[config.mk]
export PLATFORM = ihp-sg13g2
export DESIGN_NAME = amp_trig_rx
export DESIGN_NICKNAME = d
export VERILOG_FILES = /design/src/rtl/amp_trig_rx.sv
export SDC_FILE = /design/constraint.sdc
export NUM_CORES = 1
export LEC_CHECK = 0
export BUFFER_PORTS_ARGS = -buffer_cell sg13g2_buf_1
export CORE_MARGIN = 20
export CORE_UTILIZATION = 45
export DETAILED_ROUTE_END_ITERATION = 10
export HOLD_SLACK_MARGIN = 0.15
export PLACE_DENSITY = 0.67
export SYNTH_ARGS = -nofsm -noshare
export SYNTH_HDL_FRONTEND = slang
export SYNTH_SLANG_ARGS = --single-unit
[constraint.sdc]
create_clock -name clk -period 2.15 [get_ports clk]
set_clock_uncertainty 0.2 [all_clocks]
set_input_delay 0.43 -clock clk [delete_from_list [all_inputs] [get_ports clk]]
set_output_delay 0.43 -clock clk [all_outputs]
set_load 0.02 [all_outputs]
[src/rtl/amp_trig_rx.sv]
// Amplifier trigger return-path receiver.
// Synchronises the asynchronous acknowledge line and measures trigger-to-acknowledge
// latency and acknowledge pulse width. Also flags timeouts, overruns and spurious
// acknowledges.
module amp_trig_rx #(
  parameter int unsigned CNT_W       = 10,
  parameter int unsigned TIMEOUT     = 1000,
  parameter int unsigned SYNC_STAGES = 2
) (
  input  logic             clk,
  input  logic             rst_n,
  input  logic             enable,
  input  logic             trig_sent,
  input  logic             amp_ack,
  input  logic             clr_flags,
  output logic [CNT_W-1:0] latency,
  output logic [CNT_W-1:0] width,
  output logic             meas_valid,
  output logic             timeout,
  output logic             overrun,
  output logic             spurious,
  output logic             busy,
  output logic [15:0]      meas_count
);

  typedef enum logic [1:0] {StIdle, StWait, StHigh} state_e;

  localparam logic [CNT_W-1:0] CntMax     = '1;
  localparam logic [CNT_W-1:0] TimeoutVal = CNT_W'(TIMEOUT);
  localparam logic [CNT_W-1:0] CntOne     = CNT_W'(1);

  state_e                 state_q, state_d;
  logic [SYNC_STAGES-1:0] sync_q, sync_d;
  logic                   ack_d_q, ack_d_d;
  logic                   fall_q, fall_d;
  logic [CNT_W-1:0]       cnt_q, cnt_d;
  logic [CNT_W-1:0]       wcnt_q, wcnt_d;
  logic [CNT_W-1:0]       lat_hold_q, lat_hold_d;
  logic [CNT_W-1:0]       latency_q, latency_d;
  logic [CNT_W-1:0]       width_q, width_d;
  logic                   meas_valid_q, meas_valid_d;
  logic                   timeout_q, timeout_d;
  logic                   overrun_q, overrun_d;
  logic                   spurious_q, spurious_d;
  logic [15:0]            meas_count_q, meas_count_d;

  logic             ack_s;
  logic             rise;
  logic             fall;
  logic [CNT_W-1:0] cnt_inc;
  logic [CNT_W-1:0] wcnt_inc;

  // Synchroniser shift, edge detection and saturating increments.
  always_comb begin
    sync_d   = {sync_q[SYNC_STAGES-2:0], amp_ack};
    ack_s    = sync_q[SYNC_STAGES-1];
    ack_d_d  = ack_s;
    rise     = ack_s & ~ack_d_q;
    fall     = ~ack_s & ack_d_q;
    // Fall is registered once more so the result lands SYNC_STAGES+1 edges after
    // the sampled falling edge, together with the drop of busy.
    fall_d   = fall;
    cnt_inc  = (cnt_q == CntMax) ? cnt_q : cnt_q + CntOne;
    wcnt_inc = (wcnt_q == CntMax) ? wcnt_q : wcnt_q + CntOne;
  end

  // Next-state logic for the measurement FSM and its result registers.
  always_comb begin
    state_d      = state_q;
    cnt_d        = cnt_q;
    wcnt_d       = wcnt_q;
    lat_hold_d   = lat_hold_q;
    latency_d    = latency_q;
    width_d      = width_q;
    meas_valid_d = 1'b0;
    timeout_d    = timeout_q;
    overrun_d    = overrun_q & ~clr_flags;
    spurious_d   = spurious_q & ~clr_flags;
    meas_count_d = meas_count_q;

    unique case (state_q)
      StIdle: begin
        if (rise) spurious_d = 1'b1;
        if (trig_sent && enable) begin
          state_d   = StWait;
          cnt_d     = '0;
          timeout_d = 1'b0;
        end
      end
      StWait: begin
        if (trig_sent) overrun_d = 1'b1;
        if (!enable) begin
          state_d = StIdle;
        end else begin
          cnt_d = cnt_inc;
          // A rise on the timeout edge still counts as an acknowledge.
          if (rise) begin
            state_d    = StHigh;
            lat_hold_d = cnt_inc;
            wcnt_d     = CntOne;
          end else if (cnt_inc == TimeoutVal) begin
            state_d   = StIdle;
            timeout_d = 1'b1;
          end
        end
      end
      StHigh: begin
        if (trig_sent) overrun_d = 1'b1;
        if (!enable) begin
          state_d = StIdle;
        end else begin
          if (ack_s) wcnt_d = wcnt_inc;
          if (fall_q) begin
            state_d      = StIdle;
            latency_d    = lat_hold_q;
            width_d      = wcnt_q;
            meas_valid_d = 1'b1;
            meas_count_d = meas_count_q + 16'd1;
          end
        end
      end
      default: state_d = StIdle;
    endcase
  end

  // State and result registers.
  always_ff @(posedge clk or negedge rst_n) begin
    if (!rst_n) begin
      state_q      <= StIdle;
      sync_q       <= '0;
      ack_d_q      <= 1'b0;
      fall_q       <= 1'b0;
      cnt_q        <= '0;
      wcnt_q       <= '0;
      lat_hold_q   <= '0;
      latency_q    <= '0;
      width_q      <= '0;
      meas_valid_q <= 1'b0;
      timeout_q    <= 1'b0;
      overrun_q    <= 1'b0;
      spurious_q   <= 1'b0;
      meas_count_q <= '0;
    end else begin
      state_q      <= state_d;
      sync_q       <= sync_d;
      ack_d_q      <= ack_d_d;
      fall_q       <= fall_d;
      cnt_q        <= cnt_d;
      wcnt_q       <= wcnt_d;
      lat_hold_q   <= lat_hold_d;
      latency_q    <= latency_d;
      width_q      <= width_d;
      meas_valid_q <= meas_valid_d;
      timeout_q    <= timeout_d;
      overrun_q    <= overrun_d;
      spurious_q   <= spurious_d;
      meas_count_q <= meas_count_d;
    end
  end

  // Output drive.
  always_comb begin
    latency    = latency_q;
    width      = width_q;
    meas_valid = meas_valid_q;
    timeout    = timeout_q;
    overrun    = overrun_q;
    spurious   = spurious_q;
    busy       = (state_q != StIdle);
    meas_count = meas_count_q;
  end

endmodule
== Yosys cells after proc, flatten, opt, wreduce, memory -nomap -nowiden ==
Index checks and enable logic that the tools add are counted.
Widths: inputs -> output; s select.
Word-level totals
  register bits: 76
Cells by class
  bitwise gates (word level): 7
  $add $sub $neg: 3
  eq/ne operators: 15
  multiplexer cells: 29
  reduce and logical (&&, ||, !) cells: 12
Operators with widths (count)
  $mux 10: 8
  $pmux 10 s2: 2
  $eq 10x10->1 const B: 3
  $add 10x1->10 const B: 2
  $add 16x1->16 const B: 1
  $ne 2x2->1 const B: 8
  $mux 2: 6
  $reduce_and 3->1: 4
  $mux 1: 11
  $pmux 2 s3: 1
  $reduce_and 6->1: 1
  $reduce_bool 2->1: 3
  $reduce_and 5->1: 1
  $and 1x1->1: 4
  $ne 4x4->1 const B: 1
  $ne 3x3->1 const B: 1
  $not 1->1: 3
  $eq 2x1->1 const B: 1
  $eq 2x2->1 const B: 1
  $logic_not 2->1: 1
  $pmux 1 s2: 1
  $reduce_or 2->1: 1
  $logic_and 1x1->1: 1

== Longest topological paths before layout ==
Gate-level depths: netlist (run 1).
  depth in word-level cells: 7
  depth in mapped cells: 7
  depth with buffers taken out: 5

== Worst setup path after synthesis (run 1) ==
Ideal clock, no wire load.
  path type: input port to flip-flop
  from: input port enable
  to: register meas_count_q[15], in the netlist meas_count[15]
  path slack: 0.558 ns
  arrival: 1.268 ns
  library setup time: 0.124 ns
  stages: 5
  cells stage by stage: nand3b_1 nor3_2 and4_1 nand4_1 xnor2_1
On the way
  longest elaborated chain between the ends: 1
Ends and longest elaborated chain
  start, declared: RTL line 12  | input logic enable,
  $reduce_and 3->1 (no line)
  end signal, assigned: RTL line 157  | meas_count_q <= meas_count_d;
  end, declared: RTL line 45  | logic [15:0] meas_count_q, meas_count_d;
No other way between the ends.
A chain may end at the register's enable or synchronous reset.

== Worst setup path after layout (run 1) ==
  from: register state_q[0]
  to: register meas_count_q[15], in the netlist meas_count[15]
On the way
  longest elaborated chain between the ends: 2
Ends and longest elaborated chain
  start, declared: RTL line 32  | state_e state_q, state_d;
  start signal, assigned: RTL line 129  | state_q <= StIdle;
  start signal, assigned: RTL line 144  | state_q <= state_d;
  $eq 2x2->1: RTL line 81  | unique case (state_q)
  $reduce_and 3->1 (no line)
No other way between the ends.

==> results of run 1 <==
-- area by class of cell --
class,count,area share [%]
Timing Repair Buffer,143,20.9
Clock inverter,4,0.269
Multi-Input combinational cell,204,27.1
Clock buffer,17,4.85
Inverter,13,0.875
Sequential cell,76,46.0
-- through the flow --
stage | power [mW] | util, % | setup slack (ns) | hold WS, ns
final | 3.32 | 63.8 | 0.182 | 0.146
after global routing | 3.43 | 63.8 | 0.0488 | 0.171
after CTS | 3.34 | 63.8 | 0.206 | 0.150
after detailed placement | 2.31 | 51.4 | 0.300 | -0.0152
after global placement | 2.30 | 51.4 | 0.355 | -0.0150
after floorplan | 2.22 | - | 0.558 | -0.0164
-- synthesized netlist by cell type (all sizes together) --
library cell	n
a22oi	2
and2	10
nand3	11
and4	4
or2	5
inv	13
nor2b	8
nand2	21
a21oi	22
nor3	4
dfrbpq	76
o21ai	31
xnor2	10
nand4	8
nand3b	3
buf	10
xor2	6
nand2b	6
a221oi	1
mux2	25
or3	3
and3	2
nor2	21
a21o	1
-- timing repair --
item                                    4_1_cts  5_1_grt
endpoints found under the hold margin        61        0
hold buffers                                 71        0
endpoints found under the setup margin        0        0
-- per-layer routing --
metal / vias up / GRT usage [%] / wire (um)
Metal3: 18 / 10.4 / 4940
Metal1: 1413 / - / -
Metal2: 1195 / 15.8 / 5630
Metal5: - / 0 / 0
Metal4: 0 / 0 / 66
-- path summary, 6_finish.rpt --
kind                       cells past startpoint        from        endpoint
max reg2reg                                    6  state_q[0]  meas_count[15]
min in group asynchronous                      2       rst_n        width[8]
max                                            6  state_q[0]  meas_count[15]
min reg2reg                                    2    cnt_q[2]        cnt_q[2]
min                                            2    cnt_q[2]        cnt_q[2]
max in group asynchronous                      3       rst_n      latency[9]
-- flip-flops by register name, indices dropped and copies added, names as in the netlist, 2 cells and up --
register / cells
state_q: 2
sync_q: 2
cnt_q: 10
wcnt_q: 10
meas_count: 16
latency: 10
width: 10
lat_hold_q: 10
-- power breakdown --
group          internal [mW]  total, mW  switching (mW)
logic                  0.167      0.301           0.134
clock network          0.566      0.931           0.365
registers               2.04       2.09          0.0431
total                   2.78       3.32           0.541
-- kinds of logic after synthesis --
kind of cell | after synthesis
compound gates | 57
xor+xnor | 16
simple gates | 106
buf+inv | 23
mux | 25
flops | 76
-- critical path, cell delays in order (launching register included) --
cell and delay [ns]:
dfrbpq_1 0.22, nand3b_1 0.28, nor3_2 0.23, and4_1 0.27
nand4_1 0.14, dlygate4sd3_1 0.42, xnor2_1 0.10
==> impl_metrics.ini, run 1 <==
[status]
status = complete, but fails checks
violations = fanout limit

[drt]
drtAntennaViolNets = 0
via_count = 2626
wl_per_cell_um = 23.3
drc = 0
drt_iter0_markers = 105
finalWirelength_mm = 10.6
vias_per_cell = 5.75
drt-pass1-iter-count = 4

[finish]
fill_cells = 617
multi_input_area_um2 = 2190
area_delta_synth_final_pct = 33.5
regArea_um2 = 3720
nets = 461
final_common_cell = dfrbpq_1
drive_gt1_share_pct = 5.03
instances_no_fill = 457
final_cell_mix = 76 x dfrbpq_1, 71 x dlygate4sd3_1, 70 x buf_1
num_antenna_cells = 0
fin_area_um2 = 8090

[synth]
syn_nets = 309
ys_types = 28
yosysTopAreaCell = dfrbpq_1
synth_warnings = 1
synth_comb_area_leader = simple AND/OR/NAND/NOR gates
yosys.area_share.simple_pct = 16.0
synthCells = 303
ys_seq_elements = 76
yosysSeqAreaShare_pct = 61.4
synth_compound_area_share_pct = 8.83
syn_area_per_cell_um2 = 20.0
synthXorXnorAreaFrac_pct = 3.83
syn_area_um2 = 6060
synth_mux_area_share_pct = 7.49
synth.area.top_cells = dfrbpq_1 61%, mux2_1 7.5%, o21ai_1 4.6%
synth_top_area_share_pct = 61.4

[clock_network]
clk_pin_slew_ns = 0.03
cts-resized-gates = 0
htreeDepth = 4
insertion_delay_ns = 0.34
postCtsSetupBuffers = 0
cts_made_buffers = 17
cts.sinks = 76
cts_tree = built
clk_path_buf_depth = 2
cts-root-buf = buf_4

[floorplan]
tap_cells = 0
top_level_ports = 47
start_util_pct = 47.8
core-area_um2 = 12700
rows = 29
die_h_um = 156
die_w_um = 156
die_area_um2 = 24400

[timing]
finalSetupViolCount = 0
rsz0062_at_grt = no
tns_ns = 0
period_share_pct = 91.5
drv_fanout = 1
hold_viol = 0
worstMarginPinSlew_ns = 0.278
relSlewSlack_pct = 88.9
period_needed_ns = 1.97
max_clock_freq_ghz = 0.508
slew_viol_final = 0

[worst_setup_path]
start_kind = flip-flop
path_class = reg -> reg
cp.required_ns = 2.17
worst_ep_arrival_time_ns = 1.98
critPathCaptureType = flip-flop
worstPathMaxFanout = 7
r2r_slack_ns = 0.18

[power_and_ir_drop]
p_per_area_nw_per_um2 = 410
p_leak_nw = 347
ir_worst_vdd_mv = 5.31

[global_route]
grt_max_degree = 17
grt_pass1_wl_mm = 17.7
grt_pass1_vias = 2842
grt.total_usage_pct = 6.39
antenna_found_initial = 0
gr-total-overflow = 0

[place]
placed_cell_area_um2 = 6520
dp.cells = 365
dp_hpwl_mm = 7.10
gp_congestion = 0.501
numPortBuffers = 46

[hold_path]
hold_class = reg -> reg

[flow_run]
cap_viol_max_count = 0
(Power assumes the default switching activity.)
==> run 2: changes to the inputs <==
==> constraint.sdc (replaced) <==
create_clock -name clk -period 2.3 [get_ports clk]
set_clock_uncertainty 0.2 [all_clocks]
set_input_delay 0.46 -clock clk [delete_from_list [all_inputs] [get_ports clk]]
set_output_delay 0.46 -clock clk [all_outputs]
set_load 0.02 [all_outputs]
==> impl_metrics.ini, run 2 (synthesis results as in run 1) <==
[status]
status = complete, but fails checks
violations = fanout limit

[flow_run]
cap_viol_max_count = 0

[place]
numPortBuffers = 46
gp_congestion = 0.498
post-place-ws_ns = 0.374
dp_hpwl_mm = 7.19

[drt]
via_count = 2666
wl_metal3_mm = 5.02
finalWirelength_mm = 10.8
drc = 0
drtAntennaViolNets = 0
drt_iter0_markers = 121
drt-pass1-iter-count = 4
vias_per_cell = 5.90
wl_per_cell_um = 24.0
wl_metal4_um = 150
metal2Wirelength_mm = 5.67

[finish]
area_delta_synth_final_pct = 32.5
largest_reg_flops = 16
nets = 456
drive_gt1_share_pct = 5.31
regArea_um2 = 3720
fill_cells = 603
multi_input_area_um2 = 2190
num_antenna_cells = 0
final_common_cell = dfrbpq_1
final_cell_mix = 76 x dfrbpq_1, 69 x dlygate4sd3_1, 66 x buf_1

[power_and_ir_drop]
p_leak_nw = 352
p_per_area_nw_per_um2 = 386
finalPower_mw = 3.10
ir_worst_vdd_mv = 3.78

[hold_path]
whs_path_depth = 1
hold_class = reg -> reg

[timing]
worstMarginPinSlew_ns = 0.294
rsz0062_at_grt = no
drv_fanout = 1
tns_ns = 0
worst_slack_ns = 0.419
hold_viol = 0
period_needed_ns = 1.88
finalSetupViolCount = 0
period_share_pct = 81.8
slew_viol_final = 0
max_clock_freq_ghz = 0.532
relSlewSlack_pct = 88.3

[worst_setup_path]
start_kind = flip-flop
cp.required_ns = 2.32
path_class = reg -> reg
worst_ep_arrival_time_ns = 1.90
worstPathMaxFanout = 8
critPathCaptureType = flip-flop
reg2reg_depth = 6
r2r_slack_ns = 0.42

[floorplan]
die_h_um = 156
start_util_pct = 47.8
core-area_um2 = 12700
die_area_um2 = 24400
die_w_um = 156
tap_cells = 0
top_level_ports = 47
rows = 29

[global_route]
grt_pass1_wl_mm = 17.5
gr-total-overflow = 0
grt_max_degree = 17
grt_pass1_vias = 2863
grt.total_usage_pct = 6.40
antenna_found_initial = 0

[clock_network]
cts_made_buffers = 17
insertion_delay_ns = 0.34
clk_path_buf_depth = 2
clk_pin_slew_ns = 0.03
cts_tree = built
cts-root-buf = buf_4
htreeDepth = 4
cts.sinks = 76
postCtsSetupBuffers = 0
run 2: cell types whose count changed in the layout (fill, tap and decap cells not counted):
cell	change
buf_2	+2
buf_4	-1
dlygate4sd3_1	-2
buf_1	-4
run 2: what timing repair did:
action | 4_1_cts | 5_1_grt
hold buffers | 69 | 0
hold endpoints to repair | 63 | 0
resized for setup | 0 | 0
setup endpoints to repair | 0 | 0
run 2: path summary, 6_finish.rpt:
check / endpoint / startpoint
max reg2reg: lat_hold_q[3] / state_q[0]
min: width[3] / wcnt_q[3]
min in group asynchronous: wcnt_q[2] / rst_n
min reg2reg: width[3] / wcnt_q[3]
max: lat_hold_q[3] / state_q[0]
max in group asynchronous: width[4] / rst_n
run 2: where the power goes:
part           switching [mW]  total, mW  internal, mW
Combinational           0.125      0.277         0.152
Clock                   0.341      0.871         0.530
Sequential             0.0423       1.95          1.91
run 2: worst max-delay path, stage by stage (launching register included):
cell	delay, ns
dfrbpq_1	0.24
nand3b_1	0.30
or2_1	0.29
buf_1	0.16
nor3_1	0.11
a22oi_1	0.07
dlygate4sd3_1	0.39
run 2: layout make-up:
cell class / instances / share of cell area, %
sequential: 76 / 46.4
clock inverter: 4 / 0.271
inverter: 13 / 0.881
timing repair buffer: 138 / 20.3
clock buffer: 17 / 4.88
multi-input combinational: 204 / 27.3
run 2: per-stage QoR:
step / hold slack [ns] / cells / utilization (%) / area [um^2]
after detailed placement: -0.0128 / 362 / 51.2 / 6490
after global placement: -0.0152 / 362 / 51.2 / 6490
after CTS: 0.151 / 452 / 63.3 / 8030
after floorplan: -0.0164 / 303 / - / 6060
after global routing: 0.151 / 452 / 63.3 / 8030
final: 0.145 / 452 / 63.3 / 8030
run 2: per-layer routing:
metal | part of all wire (%) | global-route usage (%) | vias to the layer above
Metal5 | 0 | 0 | -
Metal1 | - | - | 1401
Metal2 | 52 | 15.7 | 1234
Metal3 | 46 | 10.5 | 31
Metal4 | 1.4 | 0 | 0
==> run 3: changes to the inputs <==
==> constraint.sdc (replaced) <==
create_clock -name clk -period 1.74 [get_ports clk]
set_clock_uncertainty 0.2 [all_clocks]
set_input_delay 0.348 -clock clk [delete_from_list [all_inputs] [get_ports clk]]
set_output_delay 0.348 -clock clk [all_outputs]
set_load 0.02 [all_outputs]
==> impl_metrics.ini, run 3 (synthesis results as in run 1) <==
[finish]
final_cell_mix = 76 x dfrbpq_1, 74 x dlygate4sd3_1, 69 x buf_1
final_common_cell = dfrbpq_1
regArea_um2 = 3720
area_delta_synth_final_pct = 36.1
num_antenna_cells = 0
multi_input_area_um2 = 2200
nets = 470
largest_reg_flops = 16
instances_no_fill = 466
drive_gt1_share_pct = 7.51
fill_cells = 630

[status]
status = complete, but fails checks
violations = fanout limit

[floorplan]
core-area_um2 = 12700
die_h_um = 156
die_area_um2 = 24400
start_util_pct = 47.8
die_w_um = 156
tap_cells = 0
rows = 29
top_level_ports = 47

[power_and_ir_drop]
ir_worst_vdd_mv = 10.8
p_per_area_nw_per_um2 = 499
p_leak_nw = 336

[global_route]
gr-total-overflow = 0
grt.total_usage_pct = 6.33
grt_max_degree = 17
grt_pass1_vias = 2832
grt_pass1_wl_mm = 17.5
antenna_found_initial = 0

[hold_path]
hold_class = reg -> reg

[timing]
slew_viol_final = 0
tns_ns = 0
drv_fanout = 1
finalSetupViolCount = 0
period_share_pct = 94.6
max_clock_freq_ghz = 0.608
worstMarginPinSlew_ns = 0.272
relSlewSlack_pct = 89.2
hold_viol = 0
period_needed_ns = 1.65

[place]
gp_congestion = 0.497
dp.cells = 368
dp_hpwl_mm = 7.22
numPortBuffers = 46

[worst_setup_path]
crit_family = simple AND/OR/NAND/NOR gates
path_class = reg -> reg
worst_ep_arrival_time_ns = 1.66
start_kind = flip-flop
critPathCaptureType = flip-flop
crit_path_frequent_cell = and2_2
worstPathMaxFanout = 8
path_buf_inv = 1
cp_cell_sequence = and4_2 > and2_2 > and2_2 > nor3_1 > a22oi_1 > dlygate4sd3_1
cp.required_ns = 1.76
slowest_delay_ns = 0.38
slowest_stage = dlygate4sd3_1

[drt]
wl_metal3_mm = 4.99
wl_per_cell_um = 22.9
drt_iter0_markers = 118
vias_per_cell = 5.72
via_count = 2664
drc = 0
drt-pass1-iter-count = 4
finalWirelength_mm = 10.7
metal2Wirelength_mm = 5.55
wl_metal4_um = 113
drtAntennaViolNets = 0

[flow_run]
cap_viol_max_count = 0

[clock_network]
clk_pin_slew_ns = 0.03
cts.sinks = 76
htreeDepth = 4
clk_path_buf_depth = 2
cts_tree = built
insertion_delay_ns = 0.33
cts_made_buffers = 17
cts-root-buf = buf_4
[run 3: layout make-up]
class	instances	share of cell area [%]
clock inverters	4	0.264
inverters	13	0.858
repair buffers	152	22.3
multi-input cells	204	26.7
flip-flops and latches	76	45.1
clock buffers	17	4.75
[run 3: per-layer routing]
layer,GRT usage [%],vias to the layer above,part of all wire (%)
Metal3,10.6,33,47
Metal5,0,-,0
Metal4,0,0,1.1
Metal2,15.3,1193,52
Metal1,-,1438,-
[run 3: final timing paths]
path / end / depth (start not counted) / from / slack (ns)
hold reg to reg: meas_count[1] / 2 / meas_count[0] / 0.14
hold / removal: meas_count[1] / 2 / meas_count[0] / 0.14
max in group asynchronous: latency[8] / 4 / rst_n / 0.45
setup reg to reg: lat_hold_q[3] / 6 / cnt_q[0] / 0.09
setup / recovery: lat_hold_q[3] / 6 / cnt_q[0] / 0.09
min in group asynchronous: cnt_q[9] / 2 / rst_n / 0.51
[run 3: repair_timing]
item | CTS | global route
setup buffers | 0 | 3
endpoints found under the setup margin | 0 | 3
resized for setup | 0 | 5
hold buffers | 73 | 1
endpoints found under the hold margin | 63 | 2
[run 3: report_power, final]
group	switching [mW]	total (mW)	internal, mW
combinational	0.167	0.383	0.215
clock	0.456	1.16	0.699
sequential	0.0545	2.58	2.53
[run 3: metrics by stage]
stage	utilization [%]	total power, mW	hold slack, ns	cell area [um^2]	setup WS (ns)
2_1_floorplan	-	2.75	-0.0164	6060	0.230
3_3_place_gp	51.9	2.85	-0.0158	6590	0.157
3_5_place_dp	51.9	2.85	-0.0121	6590	0.108
4_1_cts	64.6	4.13	0.151	8190	0.0320
5_1_grt	65.0	4.26	0.164	8250	-0.0159
6_report	65.0	4.12	0.142	8250	0.0948
[run 3: worst min-delay path, cell delays in order, from the launching register on]
cell,delay (ns)
dfrbpq_1,0.20
nand2_1,0.05
xnor2_1,0.06
